===== src/rtl/csr_counter_unit.sv =====
// csr_counter_unit: Zicsr read/modify/write access to the cycle, instret and
// NUM_HPM event counters, mcountinhibit and mscratch. The old value is read
// combinationally; all updates are registered.
// Optional feature macro: CSR_HPM_EN builds the hpm/mhpm event counters and
// their mcountinhibit bits. Without it the HPM addresses read 0 and
// writes to them are discarded.
module csr_counter_unit #(
  parameter int DATA_WIDTH = 32,
  parameter int CNT_WIDTH  = 64,
  parameter int NUM_HPM    = 4
) (
  input  logic                                      clk,
  input  logic                                      rst,
  input  logic                                      csr_valid,
  input  logic [11:0]                               csr_addr,
  input  logic [2:0]                                csr_funct3,
  input  logic [DATA_WIDTH-1:0]                     csr_src,
  input  logic                                      csr_src_nz,
  input  logic                                      stall,
  input  logic                                      retire,
  input  logic [((NUM_HPM > 0) ? NUM_HPM : 1)-1:0]  hpm_event,
  output logic [DATA_WIDTH-1:0]                     csr_rdata,
  output logic                                      csr_illegal
);

  localparam int HPM_N = (NUM_HPM > 0) ? NUM_HPM : 1;
  localparam logic [CNT_WIDTH-1:0] CNT_ONE = {{(CNT_WIDTH-1){1'b0}}, 1'b1};

`ifdef CSR_HPM_EN
  localparam logic [63:0] HPM_BITS = ((64'd1 << NUM_HPM) - 64'd1) << 3;
`else
  localparam logic [63:0] HPM_BITS = 64'd0;
`endif
  // Only CY (bit 0), IR (bit 2) and implemented HPM bits are writable.
  localparam logic [31:0] INH_MASK = HPM_BITS[31:0] | 32'h0000_0005;

  // Replace one 32-bit half of a counter, holding the other half.
  function automatic logic [CNT_WIDTH-1:0] merge_half(
    input logic [CNT_WIDTH-1:0] cur,
    input logic                 hi,
    input logic [31:0]          val
  );
    logic [63:0] merged;
    merged = '0;
    merged[CNT_WIDTH-1:0] = cur;
    if (hi) begin
      merged[63:32] = val;
    end else begin
      merged[31:0] = val;
    end
    return merged[CNT_WIDTH-1:0];
  endfunction

  logic [CNT_WIDTH-1:0] cycle_q, cycle_d;
  logic [CNT_WIDTH-1:0] instret_q, instret_d;
  logic [31:0]          inhibit_q, inhibit_d;
  logic [31:0]          mscratch_q, mscratch_d;

`ifdef CSR_HPM_EN
  logic [HPM_N-1:0][CNT_WIDTH-1:0] hpm_val;
`endif

  int                   cnt_idx;
  logic                 hi_sel;
  logic                 is_cnt_view;
  logic                 addr_mapped;
  logic [CNT_WIDTH-1:0] cnt_sel;
  logic [63:0]          cnt_ext;
  logic [31:0]          rdata_raw;
  logic                 write_intent;
  logic                 commit;
  logic                 wr_cnt;
  logic [31:0]          wdata;

  // Address decode and the pre-write read mux.
  always_comb begin
    cnt_idx     = {27'd0, csr_addr[4:0]};
    hi_sel      = csr_addr[7];
    is_cnt_view = ((csr_addr[11:8] == 4'hC) || (csr_addr[11:8] == 4'hB)) &&
                  (csr_addr[6:5] == 2'b00);
    addr_mapped = 1'b0;
    cnt_sel     = '0;
    rdata_raw   = '0;
    cnt_ext     = '0;
    if (is_cnt_view) begin
      if (cnt_idx == 0) begin
        addr_mapped = 1'b1;
        cnt_sel     = cycle_q;
      end else if (cnt_idx == 2) begin
        addr_mapped = 1'b1;
        cnt_sel     = instret_q;
      end else if ((cnt_idx >= 3) && (cnt_idx < 3 + NUM_HPM)) begin
        // HPM addresses stay legal even when the counters are not built.
        addr_mapped = 1'b1;
`ifdef CSR_HPM_EN
        for (int i = 0; i < NUM_HPM; i++) begin
          if (cnt_idx == 3 + i) begin
            cnt_sel = hpm_val[i];
          end
        end
`endif
      end
      cnt_ext[CNT_WIDTH-1:0] = cnt_sel;
      rdata_raw = hi_sel ? cnt_ext[63:32] : cnt_ext[31:0];
    end else if (csr_addr == 12'h320) begin
      addr_mapped = 1'b1;
      rdata_raw   = inhibit_q;
    end else if (csr_addr == 12'h340) begin
      addr_mapped = 1'b1;
      rdata_raw   = mscratch_q;
    end
  end

  // Legality, visible read data, commit qualification and write-back value.
  always_comb begin
    case (csr_funct3)
      3'b001, 3'b101:                 write_intent = 1'b1;
      3'b010, 3'b011, 3'b110, 3'b111: write_intent = csr_src_nz;
      default:                        write_intent = 1'b0;
    endcase
    csr_illegal = csr_valid & (~addr_mapped | (write_intent & (csr_addr[11:10] == 2'b11)));
    csr_rdata   = (csr_valid & ~csr_illegal) ? rdata_raw : '0;
    commit      = csr_valid & write_intent & ~stall & ~csr_illegal;
    case (csr_funct3)
      3'b010, 3'b110: wdata = rdata_raw | csr_src;
      3'b011, 3'b111: wdata = rdata_raw & ~csr_src;
      default:        wdata = csr_src;
    endcase
    // Read-only views never commit, so a committed counter write is machine view.
    wr_cnt = commit & is_cnt_view;
  end

  // Cycle and instret next values; a committed write beats the increment.
  always_comb begin
    cycle_d = cycle_q;
    if (wr_cnt && (cnt_idx == 0)) begin
      cycle_d = merge_half(cycle_q, hi_sel, wdata);
    end else if (!inhibit_q[0]) begin
      cycle_d = cycle_q + CNT_ONE;
    end
    instret_d = instret_q;
    if (wr_cnt && (cnt_idx == 2)) begin
      instret_d = merge_half(instret_q, hi_sel, wdata);
    end else if (retire && !inhibit_q[2]) begin
      instret_d = instret_q + CNT_ONE;
    end
  end

  // mcountinhibit and mscratch next values.
  always_comb begin
    inhibit_d  = inhibit_q;
    mscratch_d = mscratch_q;
    if (commit && (csr_addr == 12'h320)) begin
      inhibit_d = wdata & INH_MASK;
    end
    if (commit && (csr_addr == 12'h340)) begin
      mscratch_d = wdata;
    end
  end

  // Core state registers.
  always_ff @(posedge clk) begin
    if (rst) begin
      cycle_q    <= '0;
      instret_q  <= '0;
      inhibit_q  <= '0;
      mscratch_q <= '0;
    end else begin
      cycle_q    <= cycle_d;
      instret_q  <= instret_d;
      inhibit_q  <= inhibit_d;
      mscratch_q <= mscratch_d;
    end
  end

`ifdef CSR_HPM_EN
  for (genvar gi = 0; gi < NUM_HPM; gi++) begin : g_hpm
    logic [CNT_WIDTH-1:0] cnt_q, cnt_d;

    // Event counter next value; a committed write beats the event.
    always_comb begin
      cnt_d = cnt_q;
      if (wr_cnt && (cnt_idx == 3 + gi)) begin
        cnt_d = merge_half(cnt_q, hi_sel, wdata);
      end else if (hpm_event[gi] && !inhibit_q[3 + gi]) begin
        cnt_d = cnt_q + CNT_ONE;
      end
    end

    // Event counter register.
    always_ff @(posedge clk) begin
      if (rst) begin
        cnt_q <= '0;
      end else begin
        cnt_q <= cnt_d;
      end
    end

    assign hpm_val[gi] = cnt_q;
  end
`else
  logic unused_hpm_event;
  assign unused_hpm_event = ^hpm_event;
`endif

endmodule


===== config.mk =====
export PLATFORM = asap7
export DESIGN_NAME = csr_counter_unit
export DESIGN_NICKNAME = d
export VERILOG_FILES = /design/src/rtl/csr_counter_unit.sv
export SDC_FILE = /design/constraint.sdc
export NUM_CORES = 1
export LEC_CHECK = 0
export BUFFER_PORTS_ARGS = -buffer_cell BUFx2_ASAP7_75t_R
export CAP_MARGIN = 15
export CORE_MARGIN = 2.5
export CORE_UTILIZATION = 55
export CORNER = TC
export DETAILED_ROUTE_END_ITERATION = 10
export PLACE_DENSITY_LB_ADDON = 0.3
export SLEW_MARGIN = 20
export SYNTH_ARGS = -nofsm -noshare
export SYNTH_HDL_FRONTEND = slang
export SYNTH_SLANG_ARGS = --single-unit

===== constraint.sdc =====
# times in ps, capacitances in fF
create_clock -name clk -period 730 [get_ports clk]
set_input_delay 146 -clock clk [delete_from_list [all_inputs] [get_ports clk]]
set_output_delay 146 -clock clk [all_outputs]
set_load 1 [all_outputs]

Word level (Yosys, flattened, before mapping)
Index checks and enable logic that the tools add are counted.

operators by class
  $add $sub $neg = 2
  $lt $le $gt $ge = 2
  eq/ne operators = 17
  muxes and demuxes = 21
  bitwise operators = 14
  reduce and logical (&&, ||, !) cells = 21

operators with widths
  kind                     number
  $mux W64                 6
  $mux W32                 7
  $add A64 B1 Y64 const B  2
  $pmux W32 S2             1
  $and A32 B32 Y32         1
  $logic_not A32 Y1        1
  $not A32 Y32             1
  $or A32 B32 Y32          1
  $eq A12 B10 Y1 const B   2
  $eq A3 B3 Y1 const B     3
  $eq A4 B4 Y1 const B     2
  $ne A2 B2 Y1 const B     4
  $reduce_and A2 Y1        4
  $and A1 B1 Y1            7
  $logic_and A1 B1 Y1      7
  $eq A3 B2 Y1 const B     2
  $mux W1                  6
  $reduce_or A2 Y1         3
  $eq A5 B3 Y1 const B     1
  $ge A5 B2 Y1 const B     1
  $logic_not A5 Y1         1
  $lt A5 B3 Y1 const B     1
  $reduce_or A4 Y1         1
  $eq A3 B1 Y1 const B     1
  other kinds (9)          11

word-level totals
  register bits = 162
  input port bits = 57
  output and inout bits = 33
  logic and storage cells = 83

Logic depth before layout (Yosys ltp)
Gate-level depths: netlist (run 1).

  depth after elaboration = 15
  depth in mapped cells = 11
  mapped depth without buffers = 7

Least setup slack after synthesis (run 1)
No wires, ideal clock.

  path type = input to output
  from = input csr_addr[1]
  to = output csr_rdata[18]
  arrival = 391.1 ps
  required time = 584.0 ps
  slack = 192.9 ps
  stages on the path = 8
  buffers on the path = 4
  cell sequence = OR5x1 > BUFx2 > BUFx2 > OR2x2 > BUFx2 > BUFx2 > OA33x2 > NOR2x1

between the ends
  cells in the longest elaborated chain, start to end = 12
  elaborated cells on any way between the ends = 25
  classes of those cells = 2 x order compare; 3 x eq/ne; 13 x mux; 5 x bitwise; 2 x reduce/logical

ends and longest elaborated chain
  what                                                 line  text
  from (decl)                                          15    input logic [11:0] csr_addr,
  $ge A5 B2 Y1 / $lt A5 B3 Y1 (equally long branches)  92    end else if ((cnt_idx >= 3) && (cnt_idx < 3 + NUM_HPM)) begin
  $logic_and A1 B1 Y1                                  92
  $mux W1                                              92
  $mux W1                                              89    end else if (cnt_idx == 2) begin
  $mux W1                                              86    if (cnt_idx == 0) begin
  $mux W1                                              85    if (is_cnt_view) begin
  $not A1 Y1                                           121   csr_illegal = csr_valid & (~addr_mapped | (write_intent & (csr_addr[11:10] == 2'b11)));
  $or A1 B1 Y1                                         121
  $and A1 B1 Y1                                        121
  $not A1 Y1                                           122   csr_rdata = (csr_valid & ~csr_illegal) ? rdata_raw : '0;
  $and A1 B1 Y1                                        122
  $mux W32 *                                           122
  to (decl)                                            22    output logic [DATA_WIDTH-1:0] csr_rdata,

Mark *: on every way between the ends. The rest lies on a longest branch, timed or not.

Final worst setup path (run 1)
  from = input csr_addr[1]
  to = output csr_rdata[12]

The elaborated chain is that of the path after synthesis.

==> flow_summary_export.csv, run 1 <==
group,metric,value,unit
sta,rsz0062_at_grt,"no",
sta,hold_viol,0,
detailed_routing,via_per_inst,9.95,
worst_hold_path,min_path_cells,1,
synth,synth_cell_type_count,42,
floorplan,row_count,68,
floorplan,fp.dieArea,565,um^2
sta,fin_worst_skew,7.12,ps
global_routing,grt_max_degree,62,
global_routing,first_global_vias,14500,
synth,yosys-top-cells-area,"DFFHQNx1 24%, OA211x2 7.5%, NAND2x1 6.1%",
synth,avgSynthCellArea,0.121,um^2
detailed_routing,wl,6.39,mm
cts,ctsHoldBuffers,0,
sta,max_freq,1600,MHz
sta,worst_pin_slew,257,ps
critical_path,crit_path_start_kind,"input port",
floorplan,boundaryPins,90,
placement,globalplace.congestion,0.675,
worst_hold_path,hold_end,"cycle_q[14]",
critical_path,r2r_cells,7,
detailed_routing,wire_per_inst,3.66,um
synth,synth_area,194,um^2
sta,setup_viol,0,
layout,areaGrowthSynthToFinish,4.35,%
cts,cts_resized,0,
placement,post-place-cells,1714,
sta,slew_headroom,0.198,
global_routing,grt_pass1_wl,9.04,mm
cts,clock_path_buffers,2,
cts,postCtsSetupRepairBufs,0,
synth,syn_inst,1602,
critical_path,slowest_stage,"NAND2x1",
sta,finalCritPeriodShare,0.856,
critical_path,cp_common_cell,"BUFx2",
sta,period_needed,625,ps
power,power,604,uW
global_routing,gr-total-overflow,0,
worst_hold_path,hold_path.class,"flop to flop",
cts,clk_latency,90,ps
synth,seq_area_frac_synth,0.244,
critical_path,r2r-end,"cycle_q[51]",
cts,numCtsBuffers,17,
global_routing,track_usage,0.131,
power,ir_drop,1.46,mV
critical_path,worst-path-max-fanout,24,
critical_path,cp.arrival,479,ps
cts,clockRootBuffer,"BUFx4",
floorplan,die_h,23.8,um
placement,numPortBuffers,84,
cts,path_clk_slew,17,ps
placement,dp_hpwl,4.67,mm
synth,ys_warn_count,1,
layout,nNetsFinal,1654,
critical_path,cp_slowest_stage_delay,56,ps
synth,synth-seq-cells,162,
detailed_routing,drc,0,
sta,maxSlewViolCount,0,
job,cap_violations,0,
cts,tritoncts,"built",
synth,synth_top_area_cell,"DFFHQNx1",
layout,final_cell_count_no_fill,1746,
synth,synth_top_cell_area_share,0.244,
synth,syn_nets,1659,
detailed_routing,drt_first_iter_violations,589,
critical_path,endpoint_kind,"output port",
floorplan,start_util,0.565,
status,status,"finished clean",
layout,antennaDiodeCount,0,
critical_path,r2r_slack,259,ps
power,p_per_area,2990,nW/um^2
critical_path,required,584,ps
detailed_routing,drt-pass1-iter-count,4,
floorplan,fp.dieW,23.8,um
critical_path,crit_type,"input port to output port",
synth,synth-simple-area-share,0.288,
synth,synthXorXnorAreaFrac,0.0108,
layout,drive_gt1_frac,0.358,
worst_hold_path,worstHoldStart,"cycle_q[14]",
layout,final_cell_mix,"162 x DFFHQNx1, 135 x NAND2x1, 125 x OA211x2",
sta,worst_slack,105,ps
cts,clock_sinks,162,
synth,synth_compound_area_frac,0.378,
floorplan,coreArea,343,um^2
detailed_routing,ant_nets,0,
sta,tns,0,ps
synth,yosys.area_share.adder,0,
critical_path,cp_cell_sequence,"BUFx2 -> XNOR2x2 -> AO21x1 -> AOI211x1 -> BUFx3 -> OA21x2 -> NAND2x1 -> BUFx6f -> NOR2x1 -> BUFx2",
synth,synth_comb_area_leader,"compound AO/OA/AOI/OAI gates",
placement,post-place-ws,109,ps
power,leakagePower,0.185,uW
detailed_routing,vias,17400,
layout,final_common_cell,"DFFHQNx1",
critical_path,r2r_start,"cycle_q[1]",
cts,htreeDepth,4,
## synth_stat cells (all sizes together)
| library cell | count |
|---|---|
| DFFHQN | 162 |
| BUF | 143 |
| NAND2 | 135 |
| OR3 | 126 |
| OA211 | 125 |
| OA21 | 111 |
| INV | 107 |
| AO21 | 87 |
| OR4 | 77 |
| NOR2 | 71 |
| OR2 | 58 |
| AND2 | 40 |
| OR5 | 39 |
| AOI21 | 38 |
| OAI21 | 36 |
| OA33 | 33 |
| OA31 | 30 |
| AOI221 | 25 |
| AOI211 | 21 |
| AO32 | 19 |
| AO221 | 17 |
| OAI22 | 16 |
| AND3 | 14 |
| AND4 | 13 |
| AOI22 | 10 |
| NOR3 | 8 |
| XNOR2 | 8 |
| NAND3 | 7 |
| AND5 | 6 |
| AO22 | 6 |
| XOR2 | 5 |
| AO31 | 3 |
| OA22 | 3 |
| AO211 | 2 |
| AO33 | 1 |
## worst max-delay path: cells and delay by family
family          cells  cell delay [ps]
compound gates      3               80
buf+inv             4              127
xor+xnor            1               32
simple gates        2               78
## per-stage QoR
step | utilization | hold WS [ps] | instance area [um^2]
floorplan | - | 58.2 | 194
global placement | 0.573 | 65.6 | 197
detailed placement | 0.573 | 65.5 | 197
CTS | 0.590 | 66.4 | 202
global route | 0.590 | 68.0 | 202
finish | 0.590 | 66.3 | 202
## cell families after synthesis
logic type	count (synthesis)
AND/OR/NAND/NOR	594
XOR/XNOR	13
flip-flops	162
AO/OA/AOI/OAI	583
buffers and inverters	250
## registers in the layout, summed over array words and instances, names as in the netlist
name / count
mscratch_q: 32
cycle_q: 64
instret_q: 64
inhibit_q: 2
## metal layers
layer | global-route usage | routed length (um)
M3 | 0.260 | 3030
M6 | 0 | 0
M4 | 0.0655 | 1250
M5 | 0.0250 | 145
M2 | 0.284 | 1960
M7 | 0 | 0
## cell type report
class	instances	area, um^2
Clock inverter	4	0.321
Fill cell	1813	141
Clock buffer	28	5.32
Multi-Input combinational cell	1190	131
Inverter	107	4.71
Sequential cell	162	47.2
Tap cell	136	3.97
Timing Repair Buffer	119	9.48
## worst max-delay path by stage
| stage | startpoint | to | cells past startpoint |
|---|---|---|---|
| after detailed placement | csr_addr[1] | csr_rdata[21] | 8 |
| after floorplan | csr_addr[1] | csr_rdata[18] | 8 |
| final | csr_addr[1] | csr_rdata[12] | 10 |
| after global placement | csr_addr[1] | csr_rdata[21] | 8 |
| after global routing | csr_addr[1] | csr_rdata[1] | 10 |
| after CTS | csr_addr[1] | csr_rdata[1] | 10 |
## report_power, final
group	switching [uW]	internal, uW
clock	109	150
combinational	44.9	28.7
sequential	5.13	265
total	159	445
Power figures use the tool's default switching activity.
==> run 2, diff against run 1 <==
--- a/config.mk
+++ b/config.mk
@@ -10,8 +10,11 @@
 export CORE_MARGIN = 2.5
 export CORE_UTILIZATION = 55
 export CORNER = TC
+export CTS_BUF_LIST = BUFx4_ASAP7_75t_R BUFx8_ASAP7_75t_R
+export CTS_CLUSTER_SIZE = 14
 export DETAILED_ROUTE_END_ITERATION = 10
 export PLACE_DENSITY_LB_ADDON = 0.3
+export REMOVE_ABC_BUFFERS = 1
 export SLEW_MARGIN = 20
 export SYNTH_ARGS = -nofsm -noshare
 export SYNTH_HDL_FRONTEND = slang
==> run 2 against run 1 <==
  * Critical endpoint is now csr_rdata[15]
  * Setup slack improved by 5.0 ps
  * Global-route usage decreased by 0.42 points
  * Clock skew decreased by 0.22 ps
  * Critical path depth decreased by 2
  * Wire length decreased by 2.7%
  * Sequential power about the same
  * Largest cell class unchanged
  * Combinational power increased by 1%
  * Die area unchanged
==> flow_summary_export.csv, run 2 (synthesized netlist as in run 1, its figures left out) <==
group,metric,value,unit
status,status,"finished clean",
cts,numCtsBuffers,17,
cts,postCtsSetupRepairBufs,0,
global_routing,use_m3,0.259,
global_routing,grt_use_m2,0.280,
floorplan,fp.dieArea,565,um^2
layout,nNetsFinal,1654,
power,pwr-share-comb,0.138,
cts,path_clk_slew,18,ps
critical_path,crit_type,"input port to output port",
global_routing,grt_pass1_wl,8.90,mm
cts,clockRootBuffer,"BUFx4",
critical_path,endpoint_kind,"output port",
cts,cts_resized,0,
critical_path,slowest_stage,"OR5x1",
cts,clock_path_buffers,2,
global_routing,use_m4,0.0479,
cts,clk_latency,85,ps
detailed_routing,drt-pass1-iter-count,6,
critical_path,cp_cell_sequence,"BUFx2 -> OR5x1 -> BUFx6f -> OR2x2 -> OA211x2 -> OA33x2 -> NOR2x1 -> BUFx2",
placement,dp_hpwl,4.46,mm
critical_path,crit_path_start_kind,"input port",
detailed_routing,wl_m2,1.93,mm
cts,clock_sinks,162,
floorplan,row_count,68,
layout,final_cell_count_no_fill,1746,
power,p_per_area,2690,nW/um^2
critical_path,cp.arrival,474,ps
sta,slew_headroom,0.273,
power,p_switching,153,uW
global_routing,gr-total-overflow,0,
sta,setup_viol,0,
critical_path,crit_buf_inv,3,
layout,reg.largest.list,"cycle_q: 64 flops, instret_q: 64 flops, mscratch_q: 32 flops",
sta,hold_viol,0,
floorplan,start_util,0.565,
sta,fin_worst_skew,6.90,ps
layout,final_common_cell,"DFFHQNx1",
power,seqPwrFrac,0.498,
global_routing,grt-busiest-layer,"M2",
floorplan,boundaryPins,90,
detailed_routing,wire_per_inst,3.56,um
critical_path,worst-path-max-fanout,48,
power,leakagePower,0.183,uW
critical_path,cp_common_cell,"BUFx2",
placement,globalplace.congestion,0.622,
floorplan,coreArea,343,um^2
placement,post-place-cells,1711,
detailed_routing,wl_m3,3.02,mm
floorplan,fp.dieW,23.8,um
sta,worst_pin_slew,233,ps
detailed_routing,drc,0,
sta,period_needed,620,ps
worst_hold_path,hold_path.class,"flop to flop",
layout,areaGrowthSynthToFinish,3.84,%
cts,htreeDepth,4,
cts,tritoncts,"built",
layout,final_cell_mix,"162 x DFFHQNx1, 135 x NAND2x1, 125 x OA211x2",
global_routing,track_usage,0.126,
sta,tns,0,ps
detailed_routing,wl,6.21,mm
cts,ctsHoldBuffers,0,
layout,antennaDiodeCount,0,
detailed_routing,ant_nets,0,
detailed_routing,via_per_inst,10.1,
sta,rsz0062_at_grt,"no",
sta,finalCritPeriodShare,0.850,
critical_path,cp_slowest_stage_delay,78,ps
global_routing,grt_max_degree,66,
floorplan,die_h,23.8,um
power,ir_drop,1.43,mV
layout,n_fill_cell,1864,
sta,maxSlewViolCount,0,
detailed_routing,drt_first_iter_violations,463,
detailed_routing,vias,17600,
critical_path,path_delay_family,"simple AND/OR/NAND/NOR gates",
global_routing,first_global_vias,14800,
critical_path,required,584,ps
sta,max_freq,1610,MHz
job,cap_violations,0,
power,power.internal,388,uW
placement,numPortBuffers,84,
power,switching_share,0.283,
layout,drive_gt1_frac,0.358,
power,clock_power_share,0.364,
detailed_routing,wl_m4,1.07,mm
run 2: metal layers:
layer	vias up	part of all wire
M7	-	0
M6	0	0.00064
M5	2	0.030
M4	179	0.17
M3	1874	0.49
M2	9503	0.31
M1	6050	-
run 2: final cells by class:
class / instances / area, um^2 / share of cell area
multi-input cells: 1190 / 131 / 0.652
flip-flops and latches: 162 / 47.2 / 0.235
repair buffers: 119 / 10.0 / 0.0497
inverters: 107 / 4.71 / 0.0234
well taps: 136 / 3.97 / 0.0197
clock buffers: 21 / 3.38 / 0.0168
clock inverters: 11 / 0.758 / 0.00377
run 2: through the flow:
step           hold slack, ps   util  setup slack, ps  power, uW  cell area (um^2)
6_report                 66.2  0.587              110        541               201
5_1_grt                  69.1  0.587              111        549               201
4_1_cts                  65.6  0.584              130        536               200
3_5_place_dp             64.5  0.572              113        350               196
3_3_place_gp             63.7  0.572              116        350               196
2_1_floorplan            57.1      -             6.25        326               183
run 2: path summary, 6_finish.rpt:
| path | from | end | slack, ps | cells after the start |
|---|---|---|---|---|
| max | csr_addr[1] | csr_rdata[15] | 110 | 8 |
| max reg2reg | cycle_q[11] | cycle_q[51] | 267 | 7 |
| min | cycle_q[52] | cycle_q[52] | 66 | 1 |
| min reg2reg | cycle_q[52] | cycle_q[52] | 66 | 1 |
run 2: power groups by stage:
stage	logic (uW)	clock network (uW)	registers [uW]
finish	74.6	197	269
global route	75.9	204	269
CTS	71.3	195	270
detailed placement	71.0	0	279
global placement	70.5	0	279
floorplan	48.2	0	278
==> run 3, diff against run 2 <==
==> constraint.sdc (replaced) <==
# times in ps, capacitances in fF
create_clock -name clk -period 640 [get_ports clk]
set_input_delay 128 -clock clk [delete_from_list [all_inputs] [get_ports clk]]
set_output_delay 128 -clock clk [all_outputs]
set_load 1 [all_outputs]
==> run 3 against run 2 <==
  * Non-clock buffer count up 1
  * Register-to-register slack worse by 92 ps
  * Flip-flop and latch count unchanged
  * Wire length down 1.0%
  * Core utilization about the same
  * Cell area about the same
  * Global-route usage down 0.11 points
  * Sequential share of layout area about the same
  * Critical path depth unchanged
  * Final cell count unchanged
  * Power up 16%
  * Critical path type unchanged
  * Largest cell class unchanged
  * Highest routed layer unchanged
==> flow_summary_export.csv, run 3 (synthesized netlist as in run 1, its figures left out) <==
group,metric,value,unit
sta,hold_viol,0,
cts,tritoncts,"built",
critical_path,endpoint,"csr_rdata[15]",
detailed_routing,drt_first_iter_violations,546,
sta,worst_pin_slew,207,ps
layout,reg.largest.list,"cycle_q: 64 flops, instret_q: 64 flops, mscratch_q: 32 flops",
cts,ctsHoldBuffers,0,
critical_path,r2r-end,"instret_q[59]",
cts,clock_sinks,162,
sta,maxSlewViolCount,0,
power,pwr-share-comb,0.132,
detailed_routing,drc,0,
sta,period_needed,564,ps
global_routing,track_usage,0.125,
layout,areaGrowthSynthToFinish,3.77,%
critical_path,crit_start,"csr_addr[1]",
sta,fin_worst_skew,5.56,ps
cts,clock_path_buffers,2,
power,p_per_area,3120,nW/um^2
detailed_routing,wl,6.15,mm
critical_path,crit_path_start_kind,"input port",
critical_path,r2r_cells,7,
power,seqPwrFrac,0.490,
floorplan,boundaryPins,90,
floorplan,coreArea,343,um^2
cts,path_clk_slew,18,ps
power,power.internal,458,uW
sta,finalCritPeriodShare,0.881,
critical_path,cp.arrival,436,ps
power,power,628,uW
critical_path,required,512,ps
floorplan,fp.dieArea,565,um^2
sta,slew_headroom,0.353,
layout,drive_gt1_frac,0.358,
worst_hold_path,worstHoldStart,"cycle_q[52]",
power,ir_drop,1.89,mV
placement,dp_hpwl,4.48,mm
placement,dpl_cell_area,197,um^2
layout,final_cell_mix,"162 x DFFHQNx1, 135 x NAND2x1, 125 x OA211x2",
global_routing,gr-total-overflow,0,
floorplan,die_h,23.8,um
floorplan,start_util,0.565,
floorplan,fp.dieW,23.8,um
cts,cts_resized,0,
placement,post-place-ws,58.6,ps
sta,max_freq,1770,MHz
placement,globalplace.congestion,0.635,
critical_path,endpoint_kind,"output port",
cts,postCtsSetupRepairBufs,0,
layout,antennaDiodeCount,0,
global_routing,first_global_vias,14700,
cts,numCtsBuffers,17,
critical_path,worst-path-max-fanout,52,
critical_path,r2r_start,"instret_q[7]",
detailed_routing,drt-pass1-iter-count,4,
worst_hold_path,hold_path.class,"flop to flop",
layout,final_common_cell,"DFFHQNx1",
power,switching_share,0.269,
cts,clockRootBuffer,"BUFx4",
detailed_routing,via_per_inst,9.96,
cts,htreeDepth,4,
status,status,"finished clean",
detailed_routing,wire_per_inst,3.52,um
cts,clk_latency,83,ps
global_routing,grt_pass1_wl,8.81,mm
sta,whs,66.6,ps
global_routing,grt_max_degree,71,
floorplan,row_count,68,
critical_path,crit_type,"input port to output port",
power,clock_power_share,0.378,
power,p_switching,169,uW
power,leakagePower,0.183,uW
layout,nNetsFinal,1655,
layout,fin_area,201,um^2
detailed_routing,vias,17400,
layout,final_core_util,0.586,
sta,setup_viol,0,
sta,rsz0062_at_grt,"no",
job,cap_violations,0,
detailed_routing,ant_nets,0,
sta,worst_slack,76.2,ps
placement,numPortBuffers,84,
critical_path,r2r_slack,175,ps
==> run 3: through the flow <==
step           setup TNS [ps]  std cells
6_report                    0       1746
5_1_grt                     0       1746
4_1_cts                     0       1746
3_5_place_dp                0       1715
3_3_place_gp                0       1715
2_1_floorplan           -2662       1459
==> run 3: critical path: stages <==
cell,delay (ps)
BUFx2,21
OR5x1,64
BUFx6f,40
OR2x2,42
OA211x2,36
OA33x2,46
NOR2x1,13
BUFx2,22
==> run 3: how the worst min path moves through the flow <==
stage                             end  slack, ps  depth (start not counted)
after floorplan           cycle_q[52]         57                          1
after global placement    cycle_q[14]         65                          1
after detailed placement  cycle_q[52]         66                          1
after CTS                 cycle_q[52]         66                          1
after global routing      cycle_q[52]         69                          1
final                     cycle_q[52]         67                          1
==> run 3: final cells by class <==
cell class | instances | area, um^2
Clock buffer | 26 | 4.11
Clock inverter | 5 | 0.321
Fill cell | 1784 | 142
Inverter | 107 | 4.71
Multi-Input combinational cell | 1190 | 131
Sequential cell | 162 | 47.2
Tap cell | 136 | 3.97
Timing Repair Buffer | 120 | 9.56
==> run 3: layer usage <==
metal  global-route usage  routed length (um)
M2                  0.273                1920
M3                  0.250                2920
M4                 0.0518                1070
M5                 0.0339                 237
M6                      0                   2
M7                      0                   0
==> run 3: power groups by stage <==
stage               logic (uW)  clock network, uW  registers, uW
global route              84.5                244            308
global placement          80.0                  0            319
CTS                       81.0                234            308
finish                    82.9                237            308
floorplan                 55.0                  0            317
detailed placement        80.8                  0            319
